### config.mk
export PLATFORM = asap7
export DESIGN_NAME = flog_issue_ctrl_flat
export DESIGN_NICKNAME = d
export VERILOG_FILES = /design/src/rtl/flog_issue_ctrl_if.sv /design/src/rtl/flog_issue_ctrl.sv /design/src/flat_wrapper.sv
export SDC_FILE = /design/constraint.sdc
export NUM_CORES = 1
export LEC_CHECK = 0
export ABC_CLOCK_PERIOD_IN_PS = 350
export BUFFER_PORTS_ARGS = -buffer_cell BUFx2_ASAP7_75t_R
export CAP_MARGIN = 20
export CORE_ASPECT_RATIO = 0.9
export CORE_MARGIN = 0.75
export CORE_UTILIZATION = 59
export CORNER = BC
export CTS_CLUSTER_SIZE = 30
export DETAILED_ROUTE_END_ITERATION = 8
export HOLD_SLACK_MARGIN = 15.0
export PLACE_DENSITY = 0.82
export SYNTH_ARGS = -nofsm -noshare
export SYNTH_HDL_FRONTEND = slang
export SYNTH_SLANG_ARGS = --single-unit
### constraint.sdc
# times in ps, capacitances in fF
create_clock -name clk -period 350 [get_ports clk]
set_clock_uncertainty 5 [all_clocks]
set_input_delay 35 -clock clk [delete_from_list [all_inputs] [get_ports clk]]
set_output_delay 35 -clock clk [all_outputs]
set_load 0.5 [all_outputs]
### src/rtl/flog_issue_ctrl_if.sv
// flog_issue_ctrl_if
//   Operand/result stream bundle for the bfloat16 log2 issue controller.
//   master : the producer/consumer side (drives operands, accepts results)
//   slave  : the controller side (accepts operands, drives results)
//   in_data_i/in_valid_i/in_ready_o    : operand stream into the controller
//   out_data_o/out_valid_o/out_ready_i : result stream out of the controller
interface flog_issue_ctrl_if #(
  parameter int W = 16
) ();
  logic [W-1:0] in_data_i;
  logic         in_valid_i;
  logic         in_ready_o;
  logic [W-1:0] out_data_o;
  logic         out_valid_o;
  logic         out_ready_i;

  modport master (
    output in_data_i, in_valid_i, out_ready_i,
    input  in_ready_o, out_data_o, out_valid_o
  );

  modport slave (
    input  in_data_i, in_valid_i, out_ready_i,
    output in_ready_o, out_data_o, out_valid_o
  );
endinterface

### src/rtl/flog_issue_ctrl.sv
// flog_issue_ctrl
//   Front-end issue controller for the bfloat16 log2 core. Operands arrive on
//   a valid/ready stream into a small FIFO. IEEE special cases are answered
//   locally; normal operands are handed to the core one at a time and the
//   core result (or a quiet NaN on timeout) is returned in order.
// Ports:
//   clk, rst              : clock, asynchronous active-high reset
//   stream (slave)        : operand in / result out valid-ready streams
//   sign/exponent/fractional/input_valid : operand towards the core
//   s_res_i/e_res_i/f_res_i/valid_i      : result from the core
//   timeout_o             : one-cycle pulse when a core operation is aborted
module flog_issue_ctrl #(
  parameter int EXP        = 8,
  parameter int MAN        = 7,
  parameter int FIFO_DEPTH = 4,
  parameter int TIMEOUT    = 64
) (
  input  logic               clk,
  input  logic               rst,
  flog_issue_ctrl_if.slave   stream,
  output logic               sign,
  output logic [EXP-1:0]     exponent,
  output logic [MAN-1:0]     fractional,
  output logic               input_valid,
  input  logic               s_res_i,
  input  logic [EXP-1:0]     e_res_i,
  input  logic [MAN-1:0]     f_res_i,
  input  logic               valid_i,
  output logic               timeout_o
);
  localparam int W     = 1 + EXP + MAN;
  localparam int PTR_W = (FIFO_DEPTH > 1) ? $clog2(FIFO_DEPTH) : 1;
  localparam int CNT_W = $clog2(FIFO_DEPTH + 1);
  localparam int TMR_W = $clog2(TIMEOUT + 1);

  localparam logic [EXP-1:0]   EXP_ONES = {EXP{1'b1}};
  localparam logic [EXP-1:0]   EXP_ZERO = {EXP{1'b0}};
  localparam logic [MAN-1:0]   MAN_ZERO = {MAN{1'b0}};
  localparam logic [W-1:0]     RES_QNAN = {1'b0, EXP_ONES, 1'b1, {(MAN-1){1'b0}}};
  localparam logic [W-1:0]     RES_NINF = {1'b1, EXP_ONES, MAN_ZERO};
  localparam logic [W-1:0]     RES_PINF = {1'b0, EXP_ONES, MAN_ZERO};
  localparam logic [W-1:0]     RES_ZERO = {W{1'b0}};
  localparam logic [W-1:0]     VAL_ONE  = {2'b00, {(EXP-1){1'b1}}, MAN_ZERO};
  localparam logic [CNT_W-1:0] CNT_ZERO = {CNT_W{1'b0}};
  localparam logic [CNT_W-1:0] CNT_ONE  = CNT_W'(1);
  localparam logic [CNT_W-1:0] CNT_FULL = CNT_W'(FIFO_DEPTH);
  localparam logic [PTR_W-1:0] PTR_ZERO = {PTR_W{1'b0}};
  localparam logic [PTR_W-1:0] PTR_ONE  = PTR_W'(1);
  localparam logic [TMR_W-1:0] TMR_ZERO = {TMR_W{1'b0}};
  localparam logic [TMR_W-1:0] TMR_ONE  = TMR_W'(1);
  localparam logic [TMR_W-1:0] TMR_LAST = TMR_W'(TIMEOUT - 1);

  typedef enum logic [1:0] {
    ST_IDLE   = 2'd0,
    ST_ISSUE  = 2'd1,
    ST_RESULT = 2'd2
  } state_t;

  // Returns {is_special, local_result}; the first matching rule wins, so a
  // negative infinity is reported as NaN and -0 falls through to -inf.
  function automatic logic [W:0] classify_word(input logic [W-1:0] word);
    logic           w_sign;
    logic [EXP-1:0] w_exp;
    logic [MAN-1:0] w_man;
    logic [W:0]     res;
    w_sign = word[W-1];
    w_exp  = word[W-2 -: EXP];
    w_man  = word[MAN-1:0];
    if (w_exp == EXP_ONES && w_man != MAN_ZERO) begin
      res = {1'b1, RES_QNAN};
    end else if (w_sign && (w_exp != EXP_ZERO || w_man != MAN_ZERO)) begin
      res = {1'b1, RES_QNAN};
    end else if (w_exp == EXP_ZERO) begin
      res = {1'b1, RES_NINF};
    end else if (w_exp == EXP_ONES) begin
      res = {1'b1, RES_PINF};
    end else if (word == VAL_ONE) begin
      res = {1'b1, RES_ZERO};
    end else begin
      res = {1'b0, word};
    end
    return res;
  endfunction

  state_t           state_r, state_next;
  logic [W-1:0]     mem_r [FIFO_DEPTH];
  logic [PTR_W-1:0] rd_ptr_r, rd_ptr_next, wr_ptr_r;
  logic [CNT_W-1:0] count_r, count_next;
  logic [TMR_W-1:0] timer_r, timer_next;
  logic             sign_r, sign_next;
  logic [EXP-1:0]   exp_r, exp_next;
  logic [MAN-1:0]   man_r, man_next;
  logic             iv_r, iv_next;
  logic [W-1:0]     out_data_r, out_data_next;
  logic             out_valid_r, out_valid_next;
  logic             timeout_r, timeout_next;
  logic             push_s, pop_s;
  logic [W-1:0]     head_s;
  logic [W:0]       class_s;

  // Ready comes from the registered count only, so a pop frees space one cycle later.
  assign push_s  = stream.in_valid_i & (count_r != CNT_FULL);
  assign head_s  = mem_r[rd_ptr_r];
  assign class_s = classify_word(head_s);

  // FSM next state and next values of every registered output.
  always_comb begin
    state_next     = state_r;
    rd_ptr_next    = rd_ptr_r;
    timer_next     = timer_r;
    sign_next      = sign_r;
    exp_next       = exp_r;
    man_next       = man_r;
    iv_next        = iv_r;
    out_data_next  = out_data_r;
    out_valid_next = out_valid_r;
    timeout_next   = 1'b0;
    pop_s          = 1'b0;
    case (state_r)
      ST_IDLE: begin
        if (count_r != CNT_ZERO) begin
          pop_s       = 1'b1;
          rd_ptr_next = rd_ptr_r + PTR_ONE;
          if (class_s[W]) begin
            out_data_next  = class_s[W-1:0];
            out_valid_next = 1'b1;
            state_next     = ST_RESULT;
          end else begin
            sign_next  = head_s[W-1];
            exp_next   = head_s[W-2 -: EXP];
            man_next   = head_s[MAN-1:0];
            iv_next    = 1'b1;
            timer_next = TMR_ZERO;
            state_next = ST_ISSUE;
          end
        end else begin
          state_next = ST_IDLE;
        end
      end
      ST_ISSUE: begin
        if (valid_i) begin
          out_data_next  = {s_res_i, e_res_i, f_res_i};
          out_valid_next = 1'b1;
          iv_next        = 1'b0;
          state_next     = ST_RESULT;
        end else if (timer_r == TMR_LAST) begin
          // input_valid has now been high for exactly TIMEOUT cycles.
          out_data_next  = RES_QNAN;
          out_valid_next = 1'b1;
          timeout_next   = 1'b1;
          iv_next        = 1'b0;
          state_next     = ST_RESULT;
        end else begin
          timer_next = timer_r + TMR_ONE;
        end
      end
      ST_RESULT: begin
        if (stream.out_ready_i) begin
          out_valid_next = 1'b0;
          state_next     = ST_IDLE;
        end else begin
          state_next = ST_RESULT;
        end
      end
      default: begin
        iv_next        = 1'b0;
        out_valid_next = 1'b0;
        state_next     = ST_IDLE;
      end
    endcase
  end

  // FIFO occupancy update from the push/pop pair.
  always_comb begin
    count_next = count_r;
    case ({push_s, pop_s})
      2'b10:   count_next = count_r + CNT_ONE;
      2'b01:   count_next = count_r - CNT_ONE;
      default: count_next = count_r;
    endcase
  end

  // State, pointers and registered outputs.
  always_ff @(posedge clk or posedge rst) begin
    if (rst) begin
      state_r     <= ST_IDLE;
      rd_ptr_r    <= PTR_ZERO;
      wr_ptr_r    <= PTR_ZERO;
      count_r     <= CNT_ZERO;
      timer_r     <= TMR_ZERO;
      sign_r      <= 1'b0;
      exp_r       <= EXP_ZERO;
      man_r       <= MAN_ZERO;
      iv_r        <= 1'b0;
      out_data_r  <= RES_ZERO;
      out_valid_r <= 1'b0;
      timeout_r   <= 1'b0;
    end else begin
      state_r     <= state_next;
      rd_ptr_r    <= rd_ptr_next;
      wr_ptr_r    <= push_s ? (wr_ptr_r + PTR_ONE) : wr_ptr_r;
      count_r     <= count_next;
      timer_r     <= timer_next;
      sign_r      <= sign_next;
      exp_r       <= exp_next;
      man_r       <= man_next;
      iv_r        <= iv_next;
      out_data_r  <= out_data_next;
      out_valid_r <= out_valid_next;
      timeout_r   <= timeout_next;
    end
  end

  // Operand storage; emptiness is tracked by count, so no reset is needed here.
  always_ff @(posedge clk) begin
    if (push_s) begin
      mem_r[wr_ptr_r] <= stream.in_data_i;
    end
  end

  assign stream.in_ready_o  = (count_r != CNT_FULL);
  assign stream.out_data_o  = out_data_r;
  assign stream.out_valid_o = out_valid_r;
  assign sign               = sign_r;
  assign exponent           = exp_r;
  assign fractional         = man_r;
  assign input_valid        = iv_r;
  assign timeout_o          = timeout_r;
endmodule
### src/flat_wrapper.sv
// flat-port wrapper written by rule: the top's interface ports become plain ports
module flog_issue_ctrl_flat 
#(
  parameter int EXP        = 8,
  parameter int MAN        = 7,
  parameter int FIFO_DEPTH = 4,
  parameter int TIMEOUT    = 64
)
  (clk, rst, sign, exponent, fractional, input_valid, s_res_i, e_res_i, f_res_i, valid_i, timeout_o, stream_in_data_i, stream_in_valid_i, stream_out_ready_i, stream_in_ready_o, stream_out_data_o, stream_out_valid_o);
  flog_issue_ctrl_if stream_i ();
  input  logic clk;
  input  logic rst;
  output logic sign;
  output logic [EXP-1:0] exponent;
  output logic [MAN-1:0] fractional;
  output logic input_valid;
  input  logic s_res_i;
  input  logic [EXP-1:0] e_res_i;
  input  logic [MAN-1:0] f_res_i;
  input  logic valid_i;
  output logic timeout_o;
  input wire logic [$bits(stream_i.in_data_i)-1:0] stream_in_data_i;
  input wire logic [$bits(stream_i.in_valid_i)-1:0] stream_in_valid_i;
  input wire logic [$bits(stream_i.out_ready_i)-1:0] stream_out_ready_i;
  output wire logic [$bits(stream_i.in_ready_o)-1:0] stream_in_ready_o;
  output wire logic [$bits(stream_i.out_data_o)-1:0] stream_out_data_o;
  output wire logic [$bits(stream_i.out_valid_o)-1:0] stream_out_valid_o;
  assign stream_i.in_data_i = stream_in_data_i;
  assign stream_i.in_valid_i = stream_in_valid_i;
  assign stream_i.out_ready_i = stream_out_ready_i;
  assign stream_in_ready_o = stream_i.in_ready_o;
  assign stream_out_data_o = stream_i.out_data_o;
  assign stream_out_valid_o = stream_i.out_valid_o;
  flog_issue_ctrl #(.EXP(EXP), .MAN(MAN), .FIFO_DEPTH(FIFO_DEPTH), .TIMEOUT(TIMEOUT)) u_core (.clk(clk), .rst(rst), .stream(stream_i), .sign(sign), .exponent(exponent), .fractional(fractional), .input_valid(input_valid), .s_res_i(s_res_i), .e_res_i(e_res_i), .f_res_i(f_res_i), .valid_i(valid_i), .timeout_o(timeout_o));
endmodule
==> flow_metrics.env, run 1 <==
export IMPL_fin_nets=878
export IMPL_place_gp_congestion=0.5690
export IMPL_drtPass1Iterations=4
export IMPL_cts_buffers=17
export IMPL_internal_power_uw=2177
export IMPL_path_max_fanout=56
export IMPL_grt_pass1_vias=5984
export IMPL_globalRoutem3Util=0.2466
export IMPL_cts_tree="built"
export IMPL_drtIter0Drc=103
export IMPL_max_freq_mhz=3019
export IMPL_power_density_nw_per_um2=32870
export IMPL_status="complete, no violations"
export IMPL_io_pins=73
export IMPL_port_buffers=72
export IMPL_synth_top_area_share=0.2306
export IMPL_rsz0062_at_grt="false"
export IMPL_p_clk_frac=0.168
export IMPL_start_kind="register"
export IMPL_syn_instance_count=607
export IMPL_drive_gt1_frac=0.3834
export IMPL_max_slew_margin_rel=0.5035
export IMPL_synthXorXnorAreaFrac=0.01339
export IMPL_die_height_um=12.81
export IMPL_synth_distinct_cells=40
export IMPL_hp_class="input port to async pin"
export IMPL_synth_simple_area_share=0.2033
export IMPL_via_count=6172
export IMPL_cts_sinks=115
export IMPL_setup_violations=0
export IMPL_place_area_um2=91.11
export IMPL_top_usage_layer="M2"
export IMPL_ctsLongestPathBuffers=2
export IMPL_synth_compound_area_frac=0.2516
export IMPL_pwr_share_comb=0.515
export IMPL_maxCapViolCount=0
export IMPL_fin_crit_sh=0.9464
export IMPL_grt_max_degree=57
export IMPL_synthFlopType="DFFHQNx1"
export IMPL_synth_comb_area_leader="compound AO/OA/AOI/OAI gates"
export IMPL_m2_usage=0.2661
export IMPL_ys_seq_area_frac=0.4531
export IMPL_seq_power_share=0.317
export IMPL_end_kind="register"
export IMPL_clk_pin_slew_ps=10
export IMPL_p_switching_uw=1279
export IMPL_hpwl_mm=1.090
export IMPL_maxSlewViolCount=0
export IMPL_floorplan_initialDensity=0.6046
export IMPL_ys_warn_count=1
export IMPL_fin_crit_ps=331.3
export IMPL_worst_pin_slew_ps=158.9
export IMPL_post_route_drc_count=0
export IMPL_grt_use_total=0.1182
export IMPL_instances_no_fill=935
export IMPL_num_antenna_cells=0
export IMPL_synth_top_cell_by_area="DFFASRHQNx1"
export IMPL_totalWireLength_mm=1.655
export IMPL_syn_area_um2=83.85
export IMPL_area_growth_pct=25.37
export IMPL_async_flop_share=0.4435
export IMPL_rows=41
export IMPL_place_inst=783
export IMPL_die_w_um=14.07
export IMPL_pre_cts_ws_ps=17.10
export IMPL_fin_area_um2=105.1
export IMPL_hold_viol_final=0
export IMPL_path_class="register to register"
export IMPL_ir_drop_mv=10.50
export IMPL_coreArea_um2=138.7
export IMPL_root_buffer="BUFx4"
export IMPL_synth_area_leaders="DFFASRHQNx1 23%, DFFHQNx1 22%, AO21x1 7.8%"
export IMPL_die_area_um2=180.2
export IMPL_clk_latency_ps=62
export IMPL_finalSetupTns_ps=0
export IMPL_finalWorstSetupSlack_ps=18.75
export IMPL_cts_resized=0
export IMPL_final_antenna_net_count=0
export IMPL_htree_num_levels=4
export IMPL_synth_adder_area_share=0
export IMPL_worstPathRequired_ps=390
export IMPL_crit_arrival_ps=371
export IMPL_vias_per_cell=6.601
export IMPL_switching_share=0.3701
export IMPL_grt_pass1_wl_mm=2.730
export IMPL_m4_usage=0.03622
export IMPL_syn_area_per_cell_um2=0.1381
export IMPL_synth_ff_latch_count=115
export IMPL_grt_ovfl_total=0
export IMPL_p_leak_uw=0.05667
export IMPL_wl_per_cell_um=1.770
export IMPL_final_core_util=0.7580
==> stage by stage <==
stage / total power (uW) / hold slack, ps
final: 3455 / 17.54
after global routing: 3572 / 18.02
after CTS: 3433 / 16.26
after detailed placement: 2745 / 34.59
after global placement: 2718 / 34.21
after floorplan: 2600 / 32.99
==> registers in the layout, indices dropped and copies added, names as in the netlist <==
register	count
u_core.stream.out_data_o	16
u_core.rd_ptr_r	2
u_core.sign	1
u_core.exponent	8
u_core.wr_ptr_r	2
u_core.input_valid	1
u_core.mem_r	64
u_core.timer_r	7
u_core.stream.out_valid_o	1
u_core.timeout_o	1
u_core.fractional	7
u_core.count_r	3
u_core.state_r	2
==> critical path, cell delays in order, from the launching register on <==
cell,delay (ps)
DFFASRHQNx1,45
BUFx6f,34
NAND2x1,9
OA211x2,28
OR4x1,29
OR4x2,42
NOR3x2,24
OA21x2,35
NOR2x2,15
BUFx3,24
OAI21x1,13
==> synth_stat cells, drive strengths merged (12+ instances only) <==
cell / count
DFFHQN: 64
OA21: 24
OR3: 21
OA211: 25
AND2: 17
OR4: 12
INV: 74
NOR2: 73
BUF: 35
AO21: 75
OAI21: 29
DFFASRHQN: 51
NAND2: 37
==> logic make-up after synthesis <==
family                 Yosys count
buffers and inverters          109
flip-flops                     115
AO/OA/AOI/OAI                  190
XOR/XNOR                         7
AND/OR/NAND/NOR                185
other                            1
==> cell type report <==
class,count,area (um2)
clock buffer,24,4.534
clock inverter,7,0.5686
fill,642,33.56
inverter,74,3.251
multi-input combinational,382,39.26
sequential,115,38.00
tap,82,2.391
tie,51,2.231
timing repair buffer,200,14.89
==> routing by layer <==
metal  vias to the layer above  routed length (um)
M7                           -                   0
M6                           0                   0
M5                           0                  33
M4                          51                 155
M3                         356                 839
M2                        3306                 627
M1                        2459                   -
==> path summary, 6_finish.rpt <==
path                       slack, ps                    startpoint  cells after the start                            to
setup / recovery                  19            u_core.rd_ptr_r[0]                     10   u_core.stream.out_data_o[8]
hold / removal                    18                           rst                      3             u_core.timer_r[4]
setup reg to reg                  19            u_core.rd_ptr_r[0]                     10   u_core.stream.out_data_o[8]
hold reg to reg                   36  u_core.stream.out_data_o[15]                      1  u_core.stream.out_data_o[15]
max in group asynchronous        234                           rst                      4            u_core.wr_ptr_r[0]
min in group clk                  20                    e_res_i[2]                      6   u_core.stream.out_data_o[9]
==> power groups by stage <==
stage	combinational (uW)	clock [uW]	sequential [uW]
floorplan	1520	0	1080
global placement	1610	0	1100
detailed placement	1640	0	1110
CTS	1750	586	1100
global route	1860	603	1110
finish	1780	581	1100
==> cell usage in the layout, fill, tap and decap left out, types with 3 or more instances in the layout <==
cell type / count
OAI21x1: 29
BUFx4f: 3
BUFx6f: 3
AND2x2: 16
NAND2x1: 36
AND3x1: 9
AO21x1: 75
OA21x2: 24
DFFHQNx1: 64
AOI21x1: 7
XNOR2x2: 7
TIEHIx1: 51
INVx1: 73
AO32x1: 9
OAI22x1: 3
OR4x1: 11
AOI211x1: 4
INVx3: 5
DFFASRHQNx1: 51
BUFx3: 6
NOR2x1: 72
BUFx2: 193
BUFx10: 16
OR3x1: 21
OA211x2: 25
AO211x2: 8
OR2x2: 8
==> repair_timing <==
item / CTS / global route
hold buffers: 119 / 0
hold endpoints to repair: 112 / 0
endpoints found under the setup margin: 0 / 6
setup buffers: 0 / 2
Note: power is estimated with default switching activity, not from simulation.
==> inputs of run 2 (changes only) <==
--- a/config.mk
+++ b/config.mk
@@ -10,12 +10,13 @@
 export CAP_MARGIN = 20
 export CORE_ASPECT_RATIO = 0.9
 export CORE_MARGIN = 0.75
-export CORE_UTILIZATION = 59
+export CORE_UTILIZATION = 55
 export CORNER = BC
 export CTS_CLUSTER_SIZE = 30
 export DETAILED_ROUTE_END_ITERATION = 8
+export GPL_TIMING_DRIVEN = 0
 export HOLD_SLACK_MARGIN = 15.0
-export PLACE_DENSITY = 0.82
+export PLACE_DENSITY = 0.77
 export SYNTH_ARGS = -nofsm -noshare
 export SYNTH_HDL_FRONTEND = slang
 export SYNTH_SLANG_ARGS = --single-unit
==> run 2 against run 1 <==
Effect of this change: routed wire length rose by 9.1%; sequential cell count did not move; core utilization fell by 3.2 points; clock power rose by 22%; final area rose by 4.0%; global-route usage barely moved; sequential power barely moved; sequential share of layout area fell by 1.4 points; first-iteration DRC count rose by 25%; setup slack improved by 8.8 ps; critical path type unchanged; critical endpoint is now u_core.stream.out_data_o[10].
==> flow_metrics.env, run 2 (synthesized netlist as in run 1, its figures left out) <==
export IMPL_die_w_um=14.52
export IMPL_power_density_nw_per_um2=33880
export IMPL_p_leak_uw=0.06059
export IMPL_area_growth_pct=30.34
export IMPL_regMostFlops="u_core.mem_r"
export IMPL_grt_pass1_vias=6049
export IMPL_htree_num_levels=4
export IMPL_cts_sinks=115
export IMPL_setup_violations=0
export IMPL_largest_register_ffs=64
export IMPL_hold_viol_final=0
export IMPL_register_area_um2=38.00
export IMPL_cts_tree="built"
export IMPL_internal_power_uw=2371
export IMPL_drive_gt1_frac=0.4036
export IMPL_max_freq_mhz=3101
export IMPL_place_inst=816
export IMPL_maxCapViolCount=0
export IMPL_start_kind="register"
export IMPL_die_area_um2=191.8
export IMPL_grt_use_total=0.1183
export IMPL_grt_ovfl_total=0
export IMPL_finalWorstSetupSlack_ps=27.53
export IMPL_fin_crit_sh=0.9214
export IMPL_final_common_cell="BUFx2"
export IMPL_wl_per_cell_um=1.865
export IMPL_io_pins=73
export IMPL_clk_pin_slew_ps=12
export IMPL_via_count=6356
export IMPL_multi_input_area_um2=39.26
export IMPL_cts_buffers=17
export IMPL_finalSetupTns_ps=0
export IMPL_floorplan_initialDensity=0.5573
export IMPL_max_slew_margin_rel=0.6029
export IMPL_place_gp_congestion=0.5681
export IMPL_pwr_share_comb=0.516
export IMPL_num_antenna_cells=0
export IMPL_root_buffer="BUFx4"
export IMPL_hpwl_mm=1.214
export IMPL_status="complete, no violations"
export IMPL_ctsLongestPathBuffers=2
export IMPL_drtPass1Iterations=4
export IMPL_grt_pass1_wl_mm=2.888
export IMPL_clk_latency_ps=63
export IMPL_p_clk_frac=0.192
export IMPL_layout_common_cells="216 x BUFx2, 75 x AO21x1, 73 x INVx1, 72 x NOR2x1, 64 x DFFHQNx1"
export IMPL_instances_no_fill=968
export IMPL_rows=43
export IMPL_path_max_fanout=10
export IMPL_fin_nets=906
export IMPL_crit_arrival_ps=363
export IMPL_rsz0062_at_grt="false"
export IMPL_switching_share=0.3595
export IMPL_vias_per_cell=6.566
export IMPL_worst_pin_slew_ps=127.1
export IMPL_pre_cts_ws_ps=18.52
export IMPL_path_class="register to register"
export IMPL_end_kind="register"
export IMPL_final_antenna_net_count=0
export IMPL_fillers=702
export IMPL_worstPathRequired_ps=391
export IMPL_coreArea_um2=150.5
export IMPL_maxSlewViolCount=0
export IMPL_ir_drop_mv=13.70
export IMPL_drtIter0Drc=129
export IMPL_p_switching_uw=1331
export IMPL_post_route_drc_count=0
export IMPL_port_buffers=71
export IMPL_grt_max_degree=21
export IMPL_fin_crit_ps=322.5
export IMPL_seq_power_share=0.292
export IMPL_die_height_um=13.21
export IMPL_hp_class="input port to register"
export IMPL_totalWireLength_mm=1.805
==> run 2: cell types whose count changed in the layout (fill, tap and decap cells not counted) <==
cell / change
INVx2: +1
BUFx4f: -3
INVx5: +2
BUFx2: +23
BUFx6f: +3
BUFx24: +3
BUFx3: -1
INVx3: -3
BUFx12: +1
BUFx12f: +3
==> run 2: layer usage <==
metal	vias to the layer above	wire (um)	global-route usage	part of all wire
M4	55	174	0.03076	0.096
M3	350	945	0.2514	0.52
M5	2	32	0.03020	0.018
M1	2516	-	-	-
M6	0	0	0	0
M2	3433	651	0.2630	0.36
M7	-	0	0	0
==> run 2: path summary, 6_finish.rpt <==
| path | startpoint | cells past startpoint | to | slack [ps] |
|---|---|---|---|---|
| setup reg to reg | u_core.rd_ptr_r[0] | 10 | u_core.stream.out_data_o[10] | 28 |
| hold reg to reg | u_core.stream.out_data_o[15] | 1 | u_core.stream.out_data_o[15] | 36 |
| max in group asynchronous | rst | 5 | u_core.timer_r[4] | 250 |
| hold / removal | s_res_i | 6 | u_core.stream.out_data_o[15] | 17 |
| min in group asynchronous | rst | 4 | u_core.stream.out_data_o[11] | 21 |
| setup / recovery | u_core.rd_ptr_r[0] | 10 | u_core.stream.out_data_o[10] | 28 |
==> run 2: worst max-delay path, cell delays in order (launching register included) <==
cell	delay (ps)
DFFASRHQNx1	51
BUFx6f	24
BUFx3	22
OA211x2	27
OR4x1	28
OR4x2	42
NOR3x2	24
OA21x2	26
NOR2x2	17
BUFx12f	20
OAI21x1	10
==> run 2: final cells by class <==
type / count / share of cell area
inverters: 74 / 0.02975
flip-flops and latches: 115 / 0.3477
multi-input cells: 382 / 0.3593
clock inverters: 7 / 0.005603
clock buffers: 25 / 0.05243
repair buffers: 193 / 0.1318
plain buffers: 35 / 0.03015
tie cells: 51 / 0.02041
well taps: 86 / 0.02295
==> run 2: through the flow <==
stage | utilization | cell area, um2 | total power (uW) | hold slack [ps]
floorplan | - | 86.04 | 2600 | 32.99
global placement | 0.6229 | 93.72 | 2839 | 34.16
detailed placement | 0.6256 | 94.13 | 2863 | 35.06
CTS | 0.7254 | 109.1 | 3688 | 15.34
global route | 0.7264 | 109.3 | 3819 | 15.71
finish | 0.7264 | 109.3 | 3702 | 17.12
==> run 2: what timing repair did <==
item,in CTS,in global routing
endpoints found under the hold margin,103,0
setup buffers,0,1
endpoints found under the setup margin,0,3
hold buffers,119,0
gates resized for setup,0,0
==> run 2: power groups by stage <==
stage / Clock, uW / Combinational, uW / Sequential (uW)
finish: 709 / 1910 / 1080
global placement: 0 / 1740 / 1100
CTS: 711 / 1890 / 1090
global route: 729 / 1990 / 1100
detailed placement: 0 / 1760 / 1100
floorplan: 0 / 1520 / 1080
==> inputs of run 3 (changes only) <==
--- a/config.mk
+++ b/config.mk
@@ -8,15 +8,17 @@
 export ABC_CLOCK_PERIOD_IN_PS = 350
 export BUFFER_PORTS_ARGS = -buffer_cell BUFx2_ASAP7_75t_R
 export CAP_MARGIN = 20
+export CELL_PAD_IN_SITES_DETAIL_PLACEMENT = 0
+export CELL_PAD_IN_SITES_GLOBAL_PLACEMENT = 2
 export CORE_ASPECT_RATIO = 0.9
 export CORE_MARGIN = 0.75
-export CORE_UTILIZATION = 55
+export CORE_UTILIZATION = 40
 export CORNER = BC
 export CTS_CLUSTER_SIZE = 30
 export DETAILED_ROUTE_END_ITERATION = 8
 export GPL_TIMING_DRIVEN = 0
 export HOLD_SLACK_MARGIN = 15.0
-export PLACE_DENSITY = 0.77
+export PLACE_DENSITY_LB_ADDON = 0.1
 export SYNTH_ARGS = -nofsm -noshare
 export SYNTH_HDL_FRONTEND = slang
 export SYNTH_SLANG_ARGS = --single-unit
==> run 3 against run 2 <==
Effect of this change: final cell count grew 1.4%; core utilization shrank 20 points; sequential share of layout area grew 0.12 points; via count grew 1.4%.
==> flow_metrics.env, run 3 (synthesized netlist as in run 1, its figures left out) <==
export IMPL_cts_buffers=17
export IMPL_grt_pass1_vias=6153
export IMPL_hpwl_mm=1.385
export IMPL_pwr_share_comb=0.529
export IMPL_crit_chain="BUFx3 -> INVx2 -> BUFx3 -> OA211x2 -> OR4x1 -> OR4x2 -> OA31x2 -> NAND2x2 -> BUFx6f -> AO32x1 -> OA21x2"
export IMPL_cts_resized=0
export IMPL_place_gp_congestion=0.5390
export IMPL_finalWorstSetupSlack_ps=26.95
export IMPL_htree_num_levels=4
export IMPL_critPathBufInv=4
export IMPL_rows=50
export IMPL_clk_latency_ps=62
export IMPL_end_kind="register"
export IMPL_switching_share=0.3669
export IMPL_floorplan_initialDensity=0.4079
export IMPL_drive_gt1_frac=0.4036
export IMPL_crit_path_frequent_cell="BUFx3"
export IMPL_worstPathRequired_ps=392
export IMPL_grt_max_degree=20
export IMPL_area_growth_pct=29.89
export IMPL_rsz0062_at_grt="false"
export IMPL_hold_slack_ps=16.45
export IMPL_maxSlewViolCount=0
export IMPL_place_area_um2=94.62
export IMPL_io_pins=73
export IMPL_cpLargestDelayFamily="compound AO/OA/AOI/OAI gates"
export IMPL_clk_pin_slew_ps=12
export IMPL_register_area_um2=38.00
export IMPL_route_m3_wl_um=951
export IMPL_root_buffer="BUFx4"
export IMPL_grt_pass1_wl_mm=3.103
export IMPL_ctsLongestPathBuffers=2
export IMPL_die_w_um=16.76
export IMPL_die_height_um=15.24
export IMPL_layout_common_cells="216 x BUFx2, 75 x AO21x1, 73 x INVx1, 72 x NOR2x1, 64 x DFFHQNx1"
export IMPL_pre_cts_ws_ps=8.032
export IMPL_multi_input_area_um2=39.26
export IMPL_final_antenna_net_count=0
export IMPL_crit_arrival_ps=365
export IMPL_totalWireLength_mm=1.952
export IMPL_drtPass1Iterations=4
export IMPL_wl_per_cell_um=1.988
export IMPL_num_antenna_cells=0
export IMPL_grt_ovfl_total=0
export IMPL_p_clk_frac=0.172
export IMPL_crit_slowest_cell="DFFASRHQNx1"
export IMPL_worst_pin_slew_ps=123.8
export IMPL_finalSetupTns_ps=0
export IMPL_p_switching_uw=1325
export IMPL_fillers=1092
export IMPL_p_leak_uw=0.05961
export IMPL_largest_register_ffs=64
export IMPL_max_stage_delay_ps=39
export IMPL_maxCapViolCount=0
export IMPL_grt_use_total=0.09715
export IMPL_fin_nets=907
export IMPL_ir_drop_mv=7.234
export IMPL_path_class="register to register"
export IMPL_cts_tree="built"
export IMPL_max_freq_mhz=3095
export IMPL_fin_area_um2=108.9
export IMPL_port_buffers=71
export IMPL_hp_class="input port to register"
export IMPL_wl_m4_um=118
export IMPL_fin_crit_sh=0.9230
export IMPL_coreArea_um2=205.6
export IMPL_power_density_nw_per_um2=33160
export IMPL_vias_per_cell=6.562
export IMPL_fin_crit_ps=323.1
export IMPL_drtIter0Drc=111
export IMPL_internal_power_uw=2287
export IMPL_final_common_cell="BUFx2"
export IMPL_status="complete, no violations"
export IMPL_max_slew_margin_rel=0.6131
export IMPL_wl_m2_um=849
export IMPL_regMostFlops="u_core.mem_r"
export IMPL_path_max_fanout=10
export IMPL_seq_power_share=0.299
export IMPL_start_kind="register"
export IMPL_cts_sinks=115
export IMPL_post_route_drc_count=0
export IMPL_die_area_um2=255.4
export IMPL_setup_violations=0
export IMPL_hold_viol_final=0
export IMPL_via_count=6444
-- run 3: cell types whose count changed in the layout (fill, tap and decap cells not counted) --
cell	previous run	this run
BUFx4f	0	3
INVx3	2	5
INVx5	4	1
BUFx24	4	2
BUFx3	5	7
BUFx6f	6	4
INVx2	2	1
-- run 3: cell type report --
| cell class | count | area share |
|---|---|---|
| timing repair buffer | 194 | 0.1333 |
| tie | 51 | 0.02048 |
| inverter | 74 | 0.02985 |
| clock inverter | 6 | 0.004284 |
| tap | 100 | 0.02677 |
| sequential | 115 | 0.3489 |
| clock buffer | 25 | 0.04565 |
| buffer | 35 | 0.03025 |
| multi-input combinational | 382 | 0.3605 |
-- run 3: timing repair --
action | 4_1_cts | 5_1_grt
hold buffers | 118 | 1
endpoints found under the hold margin | 105 | 1
endpoints found under the setup margin | 0 | 13
setup buffers | 0 | 2
-- run 3: worst min-delay path: stages --
cell and delay [ps]:
BUFx2 10, BUFx2 12, INVx1 5, OA21x2 15, OA21x2 13, AOI21x1 6
-- run 3: worst paths after layout --
| check | startpoint | to | slack [ps] | cells past startpoint |
|---|---|---|---|---|
| hold reg to reg | u_core.stream.out_data_o[15] | u_core.stream.out_data_o[15] | 35 | 1 |
| min in group asynchronous | rst | u_core.stream.out_data_o[11] | 21 | 4 |
| setup / recovery | u_core.rd_ptr_r[1] | u_core.timer_r[1] | 27 | 11 |
| hold / removal | s_res_i | u_core.stream.out_data_o[15] | 16 | 6 |
| setup reg to reg | u_core.rd_ptr_r[1] | u_core.timer_r[1] | 27 | 11 |
| max in group asynchronous | rst | u_core.timer_r[0] | 222 | 6 |
-- run 3: metal layers --
metal  GRT usage  vias to the layer above  share of wire
M1             -                     2517              -
M2        0.2372                     3601           0.43
M3        0.1925                      272           0.49
M4       0.02489                       54          0.060
M5       0.01882                        0          0.016
M6             0                        0              0
M7             0                        -              0
-- run 3: power groups by stage --
stage,sequential (uW),combinational [uW],clock [uW]
after CTS,1090,1900,627
after floorplan,1080,1520,0
final,1080,1910,621
after global placement,1100,1770,0
after detailed placement,1100,1790,0
after global routing,1100,2010,643
-- run 3: stage by stage --
stage | cells | utilization | power [uW]
2_1_floorplan | 657 | - | 2600
3_3_place_gp | 828 | 0.4579 | 2872
3_5_place_dp | 830 | 0.4603 | 2889
4_1_cts | 979 | 0.5286 | 3618
5_1_grt | 982 | 0.5298 | 3745
6_report | 982 | 0.5298 | 3612
